## src/rtl/wishbone_dev_pipelined_if.sv

```systemverilog
// Wishbone B4 pipelined bus bundle between an interconnect (master) and the device adapter (slave).
// Signal names keep the device's point of view (_i driven by the master, _o by the slave).
interface wishbone_dev_pipelined_if #(
   parameter int ADR_WIDTH = 8,
   parameter int DAT_WIDTH = 32,
   parameter int SEL_WIDTH = DAT_WIDTH / 8
);
   logic                 cyc_i;
   logic                 stb_i;
   logic                 we_i;
   logic [ADR_WIDTH-1:0] adr_i;
   logic [DAT_WIDTH-1:0] dat_i;
   logic [SEL_WIDTH-1:0] sel_i;
   logic [DAT_WIDTH-1:0] dat_o;
   logic                 ack_o;
   logic                 err_o;
   logic                 stall_o;

   modport master (
      output cyc_i, stb_i, we_i, adr_i, dat_i, sel_i,
      input  dat_o, ack_o, err_o, stall_o
   );

   modport slave (
      input  cyc_i, stb_i, we_i, adr_i, dat_i, sel_i,
      output dat_o, ack_o, err_o, stall_o
   );
endinterface

```

## src/rtl/wishbone_dev_pipelined.sv

```systemverilog
// Wishbone B4 pipelined device adapter: queues up to DEPTH requests towards a valid/ready device
// port and returns in-order one-cycle ack/err pulses, swallowing responses left over from an abort.
module wishbone_dev_pipelined #(
   parameter int ADR_WIDTH = 8,
   parameter int DAT_WIDTH = 32,
   parameter int SEL_WIDTH = DAT_WIDTH / 8,
   parameter int DEPTH     = 2
) (
   input  logic                    clk_i,
   input  logic                    rst_ni,
   wishbone_dev_pipelined_if.slave wb,
   output logic                    req_valid,
   input  logic                    req_ready,
   output logic                    req_we,
   output logic [ADR_WIDTH-1:0]    req_adr,
   output logic [DAT_WIDTH-1:0]    req_wdata,
   output logic [SEL_WIDTH-1:0]    req_sel,
   input  logic                    rsp_valid,
   input  logic [DAT_WIDTH-1:0]    rsp_data,
   input  logic                    rsp_err
);
   localparam int CW = $clog2(DEPTH + 1);
   localparam int PW = $clog2(DEPTH);
   localparam int EW = 1 + ADR_WIDTH + DAT_WIDTH + SEL_WIDTH;
   localparam logic [CW:0] DEPTH_W = (CW + 1)'(DEPTH);

   logic [EW-1:0]        fifo_mem [DEPTH];
   logic [PW-1:0]        wr_ptr;
   logic [PW-1:0]        rd_ptr;
   logic [CW-1:0]        fifo_cnt;
   logic [CW-1:0]        pend;
   logic [CW-1:0]        drop;
   logic [CW-1:0]        issued;
   logic [CW:0]          inflight;
   logic                 stall;
   logic                 push;
   logic                 pop;
   logic                 rsp_drop;
   logic                 rsp_take;
   logic                 ack_q;
   logic                 err_q;
   logic [DAT_WIDTH-1:0] dat_q;

   assign inflight  = {1'b0, pend} + {1'b0, drop};
   assign stall     = inflight >= DEPTH_W;
   assign push      = wb.cyc_i && wb.stb_i && !stall;
   assign req_valid = wb.cyc_i && (fifo_cnt != '0);
   assign pop       = req_valid && req_ready;
   assign {req_we, req_adr, req_wdata, req_sel} = fifo_mem[rd_ptr];

   // A request popped this cycle counts as issued, so a device answering combinationally is matched.
   assign issued   = pend - fifo_cnt;
   assign rsp_drop = rsp_valid && (drop != '0);
   assign rsp_take = rsp_valid && (drop == '0) && ((issued != '0) || pop);

   assign wb.stall_o = stall;
   assign wb.ack_o   = ack_q;
   assign wb.err_o   = err_q;
   assign wb.dat_o   = dat_q;

   always_ff @(posedge clk_i) begin
      if (push) begin
         fifo_mem[wr_ptr] <= {wb.we_i, wb.adr_i, wb.dat_i, wb.sel_i};
      end
   end

   always_ff @(posedge clk_i or negedge rst_ni) begin
      if (!rst_ni) begin
         wr_ptr   <= '0;
         rd_ptr   <= '0;
         fifo_cnt <= '0;
         pend     <= '0;
         drop     <= '0;
         ack_q    <= 1'b0;
         err_q    <= 1'b0;
         dat_q    <= '0;
      end else begin
         ack_q <= 1'b0;
         err_q <= 1'b0;
         if (!wb.cyc_i) begin
            // Abort: unissued entries vanish, anything the device still owes us becomes a drop.
            wr_ptr   <= '0;
            rd_ptr   <= '0;
            fifo_cnt <= '0;
            pend     <= '0;
            drop     <= drop - CW'(rsp_drop) + issued - CW'(rsp_take);
         end else begin
            if (push) begin
               wr_ptr <= wr_ptr + PW'(1);
            end
            if (pop) begin
               rd_ptr <= rd_ptr + PW'(1);
            end
            fifo_cnt <= fifo_cnt + CW'(push) - CW'(pop);
            pend     <= pend + CW'(push) - CW'(rsp_take);
            drop     <= drop - CW'(rsp_drop);
            if (rsp_take) begin
               ack_q <= !rsp_err;
               err_q <= rsp_err;
               dat_q <= rsp_data;
            end
         end
      end
   end
endmodule

```

## src/flat_wrapper.sv

```systemverilog
// flat-port wrapper written by rule: the top's interface ports become plain ports
module wishbone_dev_pipelined_flat 
#(
   parameter int ADR_WIDTH = 8,
   parameter int DAT_WIDTH = 32,
   parameter int SEL_WIDTH = DAT_WIDTH / 8,
   parameter int DEPTH     = 2
)
  (clk_i, rst_ni, req_valid, req_ready, req_we, req_adr, req_wdata, req_sel, rsp_valid, rsp_data, rsp_err, wb_cyc_i, wb_stb_i, wb_we_i, wb_adr_i, wb_dat_i, wb_sel_i, wb_dat_o, wb_ack_o, wb_err_o, wb_stall_o);
  wishbone_dev_pipelined_if #(.ADR_WIDTH(ADR_WIDTH), .DAT_WIDTH(DAT_WIDTH), .SEL_WIDTH(SEL_WIDTH)) wb_i ();
  input  logic clk_i;
  input  logic rst_ni;
  output logic req_valid;
  input  logic req_ready;
  output logic req_we;
  output logic [ADR_WIDTH-1:0] req_adr;
  output logic [DAT_WIDTH-1:0] req_wdata;
  output logic [SEL_WIDTH-1:0] req_sel;
  input  logic rsp_valid;
  input  logic [DAT_WIDTH-1:0] rsp_data;
  input  logic rsp_err;
  input wire logic [$bits(wb_i.cyc_i)-1:0] wb_cyc_i;
  input wire logic [$bits(wb_i.stb_i)-1:0] wb_stb_i;
  input wire logic [$bits(wb_i.we_i)-1:0] wb_we_i;
  input wire logic [$bits(wb_i.adr_i)-1:0] wb_adr_i;
  input wire logic [$bits(wb_i.dat_i)-1:0] wb_dat_i;
  input wire logic [$bits(wb_i.sel_i)-1:0] wb_sel_i;
  output wire logic [$bits(wb_i.dat_o)-1:0] wb_dat_o;
  output wire logic [$bits(wb_i.ack_o)-1:0] wb_ack_o;
  output wire logic [$bits(wb_i.err_o)-1:0] wb_err_o;
  output wire logic [$bits(wb_i.stall_o)-1:0] wb_stall_o;
  assign wb_i.cyc_i = wb_cyc_i;
  assign wb_i.stb_i = wb_stb_i;
  assign wb_i.we_i = wb_we_i;
  assign wb_i.adr_i = wb_adr_i;
  assign wb_i.dat_i = wb_dat_i;
  assign wb_i.sel_i = wb_sel_i;
  assign wb_dat_o = wb_i.dat_o;
  assign wb_ack_o = wb_i.ack_o;
  assign wb_err_o = wb_i.err_o;
  assign wb_stall_o = wb_i.stall_o;
  wishbone_dev_pipelined #(.ADR_WIDTH(ADR_WIDTH), .DAT_WIDTH(DAT_WIDTH), .SEL_WIDTH(SEL_WIDTH), .DEPTH(DEPTH)) u_core (.clk_i(clk_i), .rst_ni(rst_ni), .wb(wb_i), .req_valid(req_valid), .req_ready(req_ready), .req_we(req_we), .req_adr(req_adr), .req_wdata(req_wdata), .req_sel(req_sel), .rsp_valid(rsp_valid), .rsp_data(rsp_data), .rsp_err(rsp_err));
endmodule
```

## config.mk

```make
export PLATFORM = ihp-sg13g2
export DESIGN_NAME = wishbone_dev_pipelined_flat
export DESIGN_NICKNAME = d
export VERILOG_FILES = /design/src/rtl/wishbone_dev_pipelined_if.sv /design/src/rtl/wishbone_dev_pipelined.sv /design/src/flat_wrapper.sv
export SDC_FILE = /design/constraint.sdc
export NUM_CORES = 1
export LEC_CHECK = 0
export BUFFER_PORTS_ARGS = -buffer_cell sg13g2_buf_2
export CAP_MARGIN = 5
export CORE_MARGIN = 25
export CORE_UTILIZATION = 47
export CTS_BUF_LIST = sg13g2_buf_2 sg13g2_buf_4 sg13g2_buf_8
export CTS_CLUSTER_DIAMETER = 40
export DETAILED_ROUTE_END_ITERATION = 7
export PLACE_DENSITY_LB_ADDON = 0.1
export SETUP_SLACK_MARGIN = 0.2
export SLEW_MARGIN = 20
export SYNTH_ARGS = -nofsm -noshare
export SYNTH_HDL_FRONTEND = slang
export SYNTH_SLANG_ARGS = --single-unit
```

## constraint.sdc

```tcl
create_clock -name clk_i -period 1.4 [get_ports clk_i]
set_input_delay 0.07 -clock clk_i [delete_from_list [all_inputs] [get_ports clk_i]]
set_output_delay 0.07 -clock clk_i [all_outputs]
set_load 0.005 [all_outputs]
```

## ihp-sg13g2_excerpts/config.mk

```make
# Some lines of ihp-sg13g2/config.mk
# The design's config.mk overrides what is set with ?=.
export DONT_USE_CELLS += \
sg13g2_lgcp_1 \
sg13g2_sighold \
sg13g2_slgcp_1 \
sg13g2_dfrbp_2
export IO_PLACER_V ?= Metal2
export IO_PLACER_H ?= Metal3
export CORE_MARGIN ?= 17.5
export PLACE_DENSITY ?= 0.65
export MIN_ROUTING_LAYER    ?= Metal2
export MAX_ROUTING_LAYER    ?= Metal5
```

## ihp-sg13g2_excerpts/tech.lef

```lef
# Some lines of ihp-sg13g2/lef/sg13g2_tech.lef
LAYER Metal1
  TYPE ROUTING ;
  DIRECTION HORIZONTAL ;
  PITCH 0.42 ;
  WIDTH 0.16 ;
END Metal1
LAYER Metal2
  TYPE ROUTING ;
  DIRECTION VERTICAL ;
  PITCH 0.48 ;
  WIDTH 0.20 ;
END Metal2
LAYER Metal3
  TYPE ROUTING ;
  DIRECTION HORIZONTAL ;
  PITCH 0.42 ;
  WIDTH 0.20 ;
END Metal3
LAYER Metal4
  TYPE ROUTING ;
  DIRECTION VERTICAL ;
  PITCH 0.48 ;
  WIDTH 0.20 ;
END Metal4
LAYER Metal5
  TYPE ROUTING ;
  DIRECTION HORIZONTAL ;
  PITCH 0.42 ;
  WIDTH 0.20 ;
END Metal5
# Some lines of ihp-sg13g2/lef/sg13g2_stdcell.lef
SITE CoreSite
  CLASS CORE ;
  SIZE 0.48 BY 3.78 ;
END CoreSite
```

## ihp-sg13g2_excerpts/setRC.tcl

```tcl
# Some lines of ihp-sg13g2/setRC.tcl
# Resistance in kohm and capacitance in pF, per um of wire. Final timing uses extracted values instead.
set_layer_rc -layer Metal2 -resistance 2.53519E-03 -capacitance 1.69121E-04
set_layer_rc -layer Metal3 -resistance 1.54329E-03 -capacitance 1.82832E-04
set_layer_rc -layer Metal4 -resistance 6.31424E-04 -capacitance 1.66454E-04
set_layer_rc -layer Metal5 -resistance 6.84051E-04 -capacitance 8.57431E-05
set_wire_rc -signal -resistance 2.07259E-03 -capacitance 1.73072E-04
set_wire_rc -clock -resistance 2.48603E-03 -capacitance 1.44812E-04
```

## ihp-sg13g2_excerpts/cells.lib

```liberty
/* Excerpt of the cell library that the flow read, with its values unchanged. It holds, for a
   selection of cell families, the type with the most instances after synthesis (run 1). Some cells
   of the worst setup path after layout (run 1) are included. Some of that path's arcs have their
   delay table, in full. Of an arc's conditions, only those that set its delay on the path are kept.
   The other tables are samples, cut to their first index points. Other cells, attributes and tables
   are omitted. */
/* ihp-sg13g2/lib/sg13g2_stdcell_typ_1p20V_25C.lib */
library (sg13g2_stdcell_typ_1p20V_25C) {
  delay_model : table_lookup;
  capacitive_load_unit (1,pf);
  leakage_power_unit : "1pW";
  time_unit : "1ns";
  voltage_unit : "1V";
  input_threshold_pct_fall : 50;
  input_threshold_pct_rise : 50;
  nom_temperature : 25;
  nom_voltage : 1.2;
  output_threshold_pct_fall : 50;
  output_threshold_pct_rise : 50;
  slew_lower_threshold_pct_fall : 20;
  slew_lower_threshold_pct_rise : 20;
  slew_upper_threshold_pct_fall : 80;
  slew_upper_threshold_pct_rise : 80;
  operating_conditions (sg13g2_stdcell_typ_1p20V_25C) {
    process : 1;
    temperature : 25;
    voltage : 1.2;
  }
  power_lut_template (POWER_7x7ds1) {
    variable_1 : input_transition_time;
    variable_2 : total_output_net_capacitance;
  }
  lu_table_template (TIMING_DELAY_7x7ds1) {
    variable_1 : input_net_transition;
    variable_2 : total_output_net_capacitance;
  }
  power_lut_template (passive_POWER_7x1ds1) {
    variable_1 : input_transition_time;
  }
  cell (sg13g2_a22oi_1) {
    area : 10.8486;
    pin (Y) {
      direction : "output";
      function : "!((A1*A2)+(B1*B2))";
      max_capacitance : 0.3;
      timing () {
        related_pin : "A2";
        timing_sense : negative_unate;
        timing_type : combinational;
        when : "(A1 * B1)";
        cell_fall (TIMING_DELAY_7x7ds1) {
          index_1 ("0.0186, 0.0966, 0.174, 0.3294, 0.6408, 1.263, 2.5074");
          index_2 ("0.001, 0.0234, 0.039, 0.0648, 0.108, 0.18, 0.3");
          values ( \
            "0.0483823, 0.143352, 0.207556, 0.313234, 0.489833, 0.783476, 1.27286", \
            "0.0785711, 0.180684, 0.24529, 0.35105, 0.527692, 0.821877, 1.31111", \
            "0.0991092, 0.213344, 0.280313, 0.387183, 0.563914, 0.857796, 1.34772", \
            "0.128457, 0.267354, 0.341973, 0.455268, 0.635353, 0.929886, 1.41931", \
            "0.169431, 0.35269, 0.443231, 0.572798, 0.768603, 1.07312, 1.56514", \
            "0.22376, 0.479604, 0.596449, 0.759849, 0.99071, 1.33081, 1.84813", \
            "0.296955, 0.653392, 0.818748, 1.03711, 1.3335, 1.7479, 2.33821" \
          );
        }
      }
    }
    pin (A1) {
      direction : "input";
      capacitance : 0.00310361;
      rise_capacitance : 0.00308057;
      fall_capacitance : 0.00312665;
    }
    pin (A2) {
      direction : "input";
      capacitance : 0.00309569;
      rise_capacitance : 0.00314706;
      fall_capacitance : 0.00304433;
    }
    pin (B1) {
      direction : "input";
      capacitance : 0.00303787;
      rise_capacitance : 0.00317505;
      fall_capacitance : 0.0029007;
    }
    pin (B2) {
      direction : "input";
      capacitance : 0.00301539;
      rise_capacitance : 0.00307879;
      fall_capacitance : 0.002952;
    }
  }
  cell (sg13g2_buf_8) {
    area : 23.5872;
    cell_leakage_power : 692.69;
    pin (X) {
      direction : "output";
      function : "A";
      max_capacitance : 2.4;
      timing () {
        related_pin : "A";
        timing_sense : positive_unate;
        timing_type : combinational;
        cell_rise (TIMING_DELAY_7x7ds1) {
          index_1 ("0.0186, 0.0966, 0.174, 0.3294, 0.6408, 1.263, 2.5074");
          index_2 ("0.001, 0.1872, 0.312, 0.5184, 0.864, 1.44, 2.4");
          values ( \
            "0.0558704, 0.128711, 0.172578, 0.244419, 0.365035, 0.565099, 0.898737", \
            "0.0936785, 0.167695, 0.211413, 0.283443, 0.403843, 0.604508, 0.938082", \
            "0.118276, 0.194256, 0.23788, 0.309986, 0.430223, 0.630608, 0.964049", \
            "0.153844, 0.234287, 0.277558, 0.348997, 0.468887, 0.668695, 1.00243", \
            "0.202884, 0.292883, 0.335451, 0.406911, 0.526009, 0.725633, 1.05896", \
            "0.269509, 0.377137, 0.419155, 0.489546, 0.608051, 0.806617, 1.13888", \
            "0.359444, 0.487487, 0.536873, 0.606497, 0.725066, 0.923544, 1.25452" \
          );
        }
      }
    }
    pin (A) {
      direction : "input";
      capacitance : 0.00856578;
      rise_capacitance : 0.00870885;
      fall_capacitance : 0.00842272;
    }
  }
  cell (sg13g2_dfrbpq_1) {
    area : 48.9888;
    cell_leakage_power : 510.516;
    pin (Q) {
      direction : "output";
      function : "IQ";
      max_capacitance : 0.3;
    }
    pin (CLK) {
      direction : "input";
      capacitance : 0.00276968;
      rise_capacitance : 0.00296935;
      fall_capacitance : 0.00253673;
      internal_power () {
        rise_power (passive_POWER_7x1ds1) {
          index_1 ("0.0186, 0.0966");
          values ( \
            "0.0110468, 0.0106605" \
          );
        }
      }
    }
    pin (D) {
      direction : "input";
      capacitance : 0.00141962;
      rise_capacitance : 0.00140953;
      fall_capacitance : 0.00142972;
    }
    pin (RESET_B) {
      direction : "input";
      capacitance : 0.00508666;
      rise_capacitance : 0.00509659;
      fall_capacitance : 0.00507838;
    }
    ff (IQ,IQN) {
      clear : "RESET_B'";
      clocked_on : "CLK";
      next_state : "D";
    }
  }
  cell (sg13g2_mux2_1) {
    area : 18.144;
    cell_leakage_power : 246.339;
    pin (X) {
      direction : "output";
      function : "(!S*A0)+(S*A1)";
      max_capacitance : 0.3;
      internal_power () {
        related_pin : "S";
        rise_power (POWER_7x7ds1) {
          index_1 ("0.0186, 0.0966, 0.174");
          index_2 ("0.001, 0.0234, 0.039");
          values ( \
            "0.00907677, 0.00945737, 0.00948487", \
            "0.00898543, 0.00934673, 0.00940513", \
            "0.00895423, 0.00924473, 0.00930633" \
          );
        }
      }
    }
    pin (A0) {
      direction : "input";
      capacitance : 0.00278055;
      rise_capacitance : 0.00282301;
      fall_capacitance : 0.00273808;
    }
    pin (A1) {
      direction : "input";
      capacitance : 0.00288461;
      rise_capacitance : 0.0029269;
      fall_capacitance : 0.00284232;
    }
    pin (S) {
      direction : "input";
      capacitance : 0.00505031;
      rise_capacitance : 0.00509659;
      fall_capacitance : 0.00500403;
    }
  }
  cell (sg13g2_nor2_1) {
    area : 7.2576;
    cell_leakage_power : 82.9235;
    pin (Y) {
      direction : "output";
      function : "!(A+B)";
      max_capacitance : 0.3;
    }
    pin (A) {
      direction : "input";
      capacitance : 0.00304068;
      rise_capacitance : 0.00301218;
      fall_capacitance : 0.00306918;
    }
    pin (B) {
      direction : "input";
      capacitance : 0.00291906;
      rise_capacitance : 0.00299277;
      fall_capacitance : 0.00284534;
    }
  }
}
```

Use of the excerpt's cells after synthesis (run 1).
Cells by type: mux2_1 (count 165, total area 2993.8 sq um); dfrbpq_1 (count 132, total area 6466.5 sq um); nor2_1 (count 14, total area 101.6 sq um); buf_8 (count 13, total area 306.6 sq um); a22oi_1 (count 2, total area 21.7 sq um); other types (27) (count 87, total area 1092.3 sq um); all cells (count 413, total area 10982.5 sq um).

Worst setup path after layout (run 1), arc by arc. Extracted parasitics: loads include the wires, and delays are computed at the effective capacitance, not at the whole load.

Path kind: reg2reg. Launch clock arrival: 0.3007 ns.

Arc by arc: dfrbpq_2 (timing arc CLK -> Q, transitions rise -> fall, input wire delay 0.0000 ns, input transition 0.0269 ns, output load 0.0326 pF, cell delay 0.2134 ns, arrival at the output 0.5140 ns); buf_1 (timing arc A -> X, transitions fall -> fall, input wire delay 0.0005 ns, input transition 0.0624 ns, output load 0.0098 pF, cell delay 0.0932 ns, arrival at the output 0.6077 ns); nor2b_1 (timing arc A -> Y, transitions fall -> rise, input wire delay 0.0001 ns, input transition 0.0401 ns, output load 0.0051 pF, cell delay 0.0664 ns, arrival at the output 0.6741 ns); a22oi_1 (timing arc A2 -> Y, transitions rise -> fall, input wire delay 0.0000 ns, input transition 0.0620 ns, output load 0.0078 pF, cell delay 0.0951 ns, arrival at the output 0.7692 ns); o21ai_1 (timing arc A2 -> Y, transitions fall -> rise, input wire delay 0.0000 ns, input transition 0.0760 ns, output load 0.0099 pF, cell delay 0.1443 ns, arrival at the output 0.9136 ns); buf_8 (timing arc A -> X, transitions rise -> rise, input wire delay 0.0001 ns, input transition 0.1328 ns, output load 0.0458 pF, cell delay 0.1228 ns, arrival at the output 1.0365 ns); buf_8 (timing arc A -> X, transitions rise -> rise, input wire delay 0.0010 ns, input transition 0.0394 ns, output load 0.0378 pF, cell delay 0.0801 ns, arrival at the output 1.1176 ns); buf_8 (timing arc A -> X, transitions rise -> rise, input wire delay 0.0010 ns, input transition 0.0319 ns, output load 0.0524 pF, cell delay 0.0822 ns, arrival at the output 1.2008 ns); mux2_1 (timing arc S -> X, transitions rise -> fall, input wire delay 0.0007 ns, input transition 0.0383 ns, output load 0.0034 pF, cell delay 0.1541 ns, arrival at the output 1.3556 ns).

Arrival: 1.3556 ns. Data required time: 1.5756 ns. Path slack: 0.2200 ns.

==> impl_results.md, run 1 <==
* Buffer levels on the longest clock path at 3
* Delay-heaviest family, CP: buffers and inverters
* Post-synth cell types at 32
* Multi-input gate area at 3850 sq um
* Most used cell, CP: buf_8
* Min-delay worst type: primary input to register
* Row count at 40
* Final setup fails at 0
* DRC violations left at 0
* Vias/cell at 5.23
* DIE AREA at 41200 sq um
* VDD IR max at 10.8 mV
* Die height at 203 um
* Cells after DPL at 687
* Max-fanout violation count at 1
* Crit-path slowest cell: dfrbpq_2
* Unrepaired setup endpoints after global routing: true
* Crit path launch type: register
* Register Area at 6480 sq um
* Outcome: finished with violations
* Initial Util at 0.477
* Max_cap viols at 0
* # Taps at 0
* Ys Warns at 1
* CP bufs+invs at 4
* Gr ovfl total at 0
* Root Driver: buf_8
* Iteration-0 DRC Markers at 170
* Total Neg Setup Slack at 0 ps
* DR WL Metal4 at 318 um
* Fin. Hold Viols at 0
* Antenna Violating Nets Remaining at 0
* IO Pins at 165
* CP Cell Sequence: buf_1 > nor2b_1 > a22oi_1 > o21ai_1 > buf_8 > buf_8 > buf_8 > mux2_1
* Top cells by area, synth: dfrbpq_1 59%, mux2_1 27%, buf_8 2.8%
* Total core area at 23000 sq um
* Crit path depth at 8
* All-layer global routing usage at 0.0755
* Fmax at 0.847 GHz
* Worst skew pair latency at 300 ps
* Routed length on Metal3 at 10900 um
* # port buffers at 164
* Mean area per synthesized cell at 26.6 sq um
* Top cell type's share of synthesized area at 0.589
* Synthesized instance count at 413
* Area growth syn-to-layout at 44.4%
* Worst reg2reg startpoint: u_core.pend[0]$_DFF_PN0_
* WP data required at 1580 ps
* First-pass GRT wire length at 35200 um
* Die Wd at 203 um
* Vias in the first global route at 4921
* End of the critical path: u_core.wb.dat_o[7]$_DFFE_PN0P_
* Vias post-DR at 4428
* Crit end category: register
* Clock Skews at 7.75 ps
* HPWL Detailed at 16800 um
* Fraction of layout instances using a drive strength above 1 at 0.313
* Gp weighted congestion at 0.595
* CP max stage delay at 210 ps
* CP arrival at 1360 ps
* Cell with the most instances after synthesis: mux2_1
* Slew Limit Fails at 0
* Diodes inserted at 0
* Critical path origin: u_core.pend[0]$_DFF_PN0_
* Primary FF master, synth: dfrbpq_1
* Worst relative slew slack at 0.909
* Register area share after synthesis at 0.589
* Area leader, netlist: dfrbpq_1
* NumNets Final at 929
* Final period utilization at 0.843
* Final setup margin at 220 ps
* Failing checks: fanout limit
* Pleak at 600 nW
* Initial antenna violation count at 0
* Htree depth at 5
* Number of buffers created by CTS at 49
* Clock Sinks at 132
* Clock Pin Slew Worst Setup and Hold Paths at 30 ps
* PwrDens at 1020 nW/um^2
* Commonest cells post-synth: 165 x mux2_1, 132 x dfrbpq_1, 14 x nor2_1
* Routed length on Metal2 at 12500 um
* Cell area after synthesis at 11000 sq um
* R2R cell count at 8
* CTS tree: built
* R2R Setup Slk at 220 ps
* CP max FO at 8
* Synthesized flop and latch total at 132
* DR pass1 iterations at 4
* Reg2reg end: u_core.wb.dat_o[7]$_DFFE_PN0P_
* DRT Wirelength at 23700 um
* Worst slew pin tran at 228 ps
* Routed WL per cell at 28.0 um
* Largest net degree at the start of global routing at 17
* Pre-CTS setup slack at 37.0 ps
* Critical path class: register to register
* Fin crit period at 1180 ps
* Fillers at 989
* Finished Layout Cells at 847
[through the flow]
step / area (sq um) / hold WS [ps] / utilization / total power (W)
3_5_place_dp: 12900 / 207 / 0.562 / 0.0120
2_1_floorplan: 11600 / 126 / - / 0.0106
4_1_cts: 15600 / 69.4 / 0.678 / 0.0161
3_3_place_gp: 12900 / 207 / 0.562 / 0.0119
5_1_grt: 15900 / 92.2 / 0.689 / 0.0169
6_report: 15900 / 92.1 / 0.689 / 0.0162
[worst min-delay path, delay by kind of cell]
family | cells | cell delay, ps
buf+inv | 1 | 100
simple gates | 1 | 40
compound gates | 1 | 60
xor+xnor | 1 | 80
[report_power, final]
part	switching, W	internal [W]	total, W
combinational	0.00148	0.00267	0.00416
sequential	0.000638	0.00759	0.00822
clock	0.00121	0.00256	0.00378
[worst min-delay path by stage]
stage                          from                      endpoint  slack, ps  cells after the start
after floorplan             rsp_err     u_core.wb.ack_o$_DFF_PN0_        130                      1
after global placement      rsp_err     u_core.wb.ack_o$_DFF_PN0_        210                      2
after detailed placement    rsp_err     u_core.wb.ack_o$_DFF_PN0_        210                      2
after CTS                 req_ready  u_core.fifo_cnt[1]$_DFF_PN0_         70                      4
after global routing      req_ready     u_core.rd_ptr$_DFFE_PN0P_         90                      4
final                     req_ready     u_core.rd_ptr$_DFFE_PN0P_         90                      4
[area by class of cell]
cell class	instances	area share
clock inverter	4	0.00137
sequential	132	0.408
multi-input combinational	246	0.243
timing repair buffer	321	0.232
clock buffer	49	0.0729
inverter	5	0.00183
tie	90	0.0412
[sequential cells by signal (all words and copies together), names as in the netlist]
register	cells
u_core.drop	2
u_core.fifo_cnt	2
u_core.fifo_mem	90
u_core.pend	2
u_core.rd_ptr	1
u_core.wb.ack_o	1
u_core.wb.dat_o	32
u_core.wb.err_o	1
u_core.wr_ptr	1
[per-layer routing]
metal / GRT usage / part of all wire
Metal3: 0.126 / 0.46
Metal2: 0.181 / 0.53
Metal5: 0 / 0
Metal4: 0 / 0.013
[kinds of logic (layout without fill, tap and decap cells)]
kind of cell              after synthesis  in the layout  synth area share
other                                   1             90          0.000661
xor gates and xnor gates                9              9            0.0119
muxes                                 169            169             0.280
and+or+nand+nor                        51             51            0.0421
AOI/OAI and AO/OA                      17             17            0.0154
DFF                                   132            132             0.589
buffers and inverters                  34            379            0.0613
[cells in the final DEF (no fill, tap or decap), types with 2 or more instances in the layout]
cell             n
mux2_2           4
dfrbpq_2         5
nand4_1          4
a21oi_1          8
dlygate4sd3_1   81
nand3_1          6
buf_8           62
buf_4           11
o21ai_1          5
nor3_1           3
inv_1            8
xor2_1           3
and2_1           3
buf_2          176
nor4_2           2
mux2_1         165
tiehi           90
nand2_1          5
nor2_1          14
xnor2_1          6
nor2b_1          6
a22oi_1          2
nor2_2           2
dfrbpq_1       127
buf_1           40
[what timing repair did]
item                                   in CTS  in global routing
resized for setup                          15                 31
hold buffers                               81                  0
endpoints found under the hold margin     128                  0
setup buffers                              12                 14
pin swaps                                   4                  6
setup endpoints to repair                 146                131
No activity file was read; power rests on OpenSTA's default activity.
==> run 2, diff against run 1 <==
clock period = 1.2 ns   (was 1.4 ns; I/O delays follow)
==> run 2 against run 1 <==
Compared with the run above:
- the flow still finishes with violations (fanout limit)
- hold slack got worse by 22 ps
- largest cell class unchanged
- die area did not move
- final area rose by 7.2%
- critical path depth fell by 2
- largest power group unchanged
- critical path type unchanged
- register-to-register slack got worse by 200 ps
==> impl_results.md, run 2 (same netlist as run 1, synthesis figures left out) <==
* Outcome: finished with violations
* Failing checks: fanout limit
* Largest net degree at the start of global routing at 17 (unchanged)
* Gr ovfl total at 0 (unchanged)
* Max_cap viols at 0 (unchanged)
* Slew Limit Fails at 0 (unchanged)
* Number of flip-flops under the largest register name at 90 (unchanged)
* Worst relative slew slack at 0.903 (-0.00662)
* Root Driver: buf_8
* Commonest non-fill, non-tap cell in the layout: buf_2
* Die height at 203 um (unchanged)
* Clock Sinks at 132 (unchanged)
* Row count at 40 (unchanged)
* Worst skew pair latency at 300 ps (about the same)
* Crit path launch type: register
* CP bufs+invs at 2 (-2)
* Cells after DPL at 689 (+0.29%)
* Crit path depth at 6 (-2)
* All-layer global routing usage at 0.0772 (+0.00168)
* CTS tree: built
* Max-fanout violation count at 1 (unchanged)
* Top Layer Used: Metal4
* Unrepaired setup endpoints after global routing: true
* WP data required at 1380 ps (-200 ps)
* Critical path origin: u_core.pend[1]$_DFF_PN0_
* Min-delay worst type: primary input to register
* DR WL Metal4 at 210 um (-34%)
* Vias post-DR at 4509 (+1.8%)
* Commonest cells after routing, fill and taps aside: 179 x buf_2, 165 x mux2_1, 127 x dfrbpq_1, 90 x tiehi, 79 x dlygate4sd3_1
* Crit-path slowest cell: dfrbpq_2
* Final instance area at 17000 sq um (+7.2%)
* Fmax at 0.846 GHz (-0.17%)
* Register Area at 6480 sq um (unchanged)
* Placed cell areas at 13100 sq um (+1.2%)
* Fin crit period at 1180 ps (+1.96 ps)
* CP max FO at 5 (-3)
* First-pass GRT wire length at 36100 um (+2.5%)
* # port buffers at 164 (unchanged)
* Routed WL per cell at 28.4 um (+1.6%)
* R2R cell count at 6 (-2)
* Fillers at 896 (-9.4%)
* Total core area at 23000 sq um (unchanged)
* Antenna Violating Nets Remaining at 0 (unchanged)
* DRT Wirelength at 24700 um (+4.3%)
* VDD IR max at 17.8 mV (+64%)
* Area growth syn-to-layout at 54.9%
* Htree depth at 5 (unchanged)
* Routed length on Metal3 at 9750 um (-10%)
* Worst reg2reg startpoint: u_core.pend[1]$_DFF_PN0_
* Worst slew pin tran at 244 ps (+16.6 ps)
* Final period utilization at 0.985 (+0.142)
* Multi-input gate area at 3870 sq um (+0.52%)
* DRC violations left at 0 (unchanged)
* Number of buffers created by CTS at 49 (unchanged)
* DR pass1 iterations at 4 (unchanged)
* Initial antenna violation count at 0 (unchanged)
* DIE AREA at 41200 sq um (unchanged)
* Vias in the first global route at 5046 (+2.5%)
* Initial Util at 0.477 (unchanged)
* HPWL Detailed at 17300 um (+3.4%)
* Iteration-0 DRC Markers at 210 (+24%)
* Pleak at 569 nW (-5.1%)
* CP Cell Sequence: nor2b_1 > a22oi_1 > o21ai_1 > buf_4 > buf_8 > mux2_2
* Buffer levels on the longest clock path at 3 (unchanged)
* Die Wd at 203 um (unchanged)
* Biggest register: u_core.fifo_mem
* Fin. Hold Viols at 0 (unchanged)
* Critical path class: register to register
* Vias/cell at 5.19 (-0.75%)
* Hold Crit Depth at 4 (unchanged)
* Hold Startpoint: req_ready
* Delay-heaviest family, CP: compound AO/OA/AOI/OAI gates
* CP max stage delay at 210 ps (about the same)
* Fraction of layout instances using a drive strength above 1 at 0.341 (+0.0278)
* Crit end category: register
* Routed length on Metal2 at 14700 um (+18%)
* PwrDens at 1160 nW/um^2 (+13%)
* # Taps at 0 (unchanged)
* CP arrival at 1360 ps (about the same)
* Clock Pin Slew Worst Setup and Hold Paths at 30 ps (about the same)
* Clock Skews at 5.82 ps (-1.93 ps)
* Diodes inserted at 0 (unchanged)
* Final setup fails at 0 (unchanged)
* Finished Layout Cells at 869 (+2.6%)
* IO Pins at 165 (unchanged)
* Gp weighted congestion at 0.530 (-11%)
* Total Neg Setup Slack at 0 ps (unchanged)
* NumNets Final at 950 (+2.3%)
-- run 2: area by class of cell --
cell class	instances	share of cell area
clock inverter	4	0.00128
clock buffer	50	0.0685
inverter	5	0.00171
multi-input combinational	246	0.228
timing repair buffer	342	0.282
sequential	132	0.381
tie	90	0.0384
-- run 2: worst paths after layout --
check,endpoint,slack [ps]
max reg2reg,u_core.wb.dat_o[23]$_DFFE_PN0P_,20
min reg2reg,u_core.fifo_mem[0][21]$_DFFE_PP_,310
min in group asynchronous,u_core.wb.dat_o[7]$_DFFE_PN0P_,370
max,u_core.wb.dat_o[23]$_DFFE_PN0P_,20
max in group asynchronous,u_core.pend[1]$_DFF_PN0_,520
min,u_core.fifo_cnt[1]$_DFF_PN0_,70
-- run 2: repair_timing --
action,in CTS,in global routing
gates resized for setup,66,32
setup buffers,41,6
pin swaps,9,8
endpoints found under the hold margin,126,0
hold buffers,79,0
endpoints found under the setup margin,171,177
-- run 2: per-stage QoR --
stage / power, W / util / worst slack (ps) / hold WS (ps)
after floorplan: 0.0124 / - / 102 / 116
after global placement: 0.0140 / 0.569 / 15.0 / 187
after detailed placement: 0.0142 / 0.569 / -41.6 / 188
after CTS: 0.0195 / 0.721 / 82.7 / 50.2
after global routing: 0.0205 / 0.739 / -53.5 / 64.0
final: 0.0197 / 0.739 / 18.0 / 69.6
-- run 2: layer usage --
metal,vias up,GRT usage
Metal2,2069,0.205
Metal3,44,0.113
Metal1,2396,-
Metal5,-,0
Metal4,0,0.000528
-- run 2: power by group --
part,internal (W),switching (W)
logic,0.00369,0.00192
registers,0.00885,0.000743
clock network,0.00301,0.00145
-- run 2: worst reg2reg max path, stage delays in order (launching register included) --
cell	delay (ps)
dfrbpq_2	210
nor2b_1	120
a22oi_1	110
o21ai_1	200
buf_4	170
buf_8	80
mux2_2	170
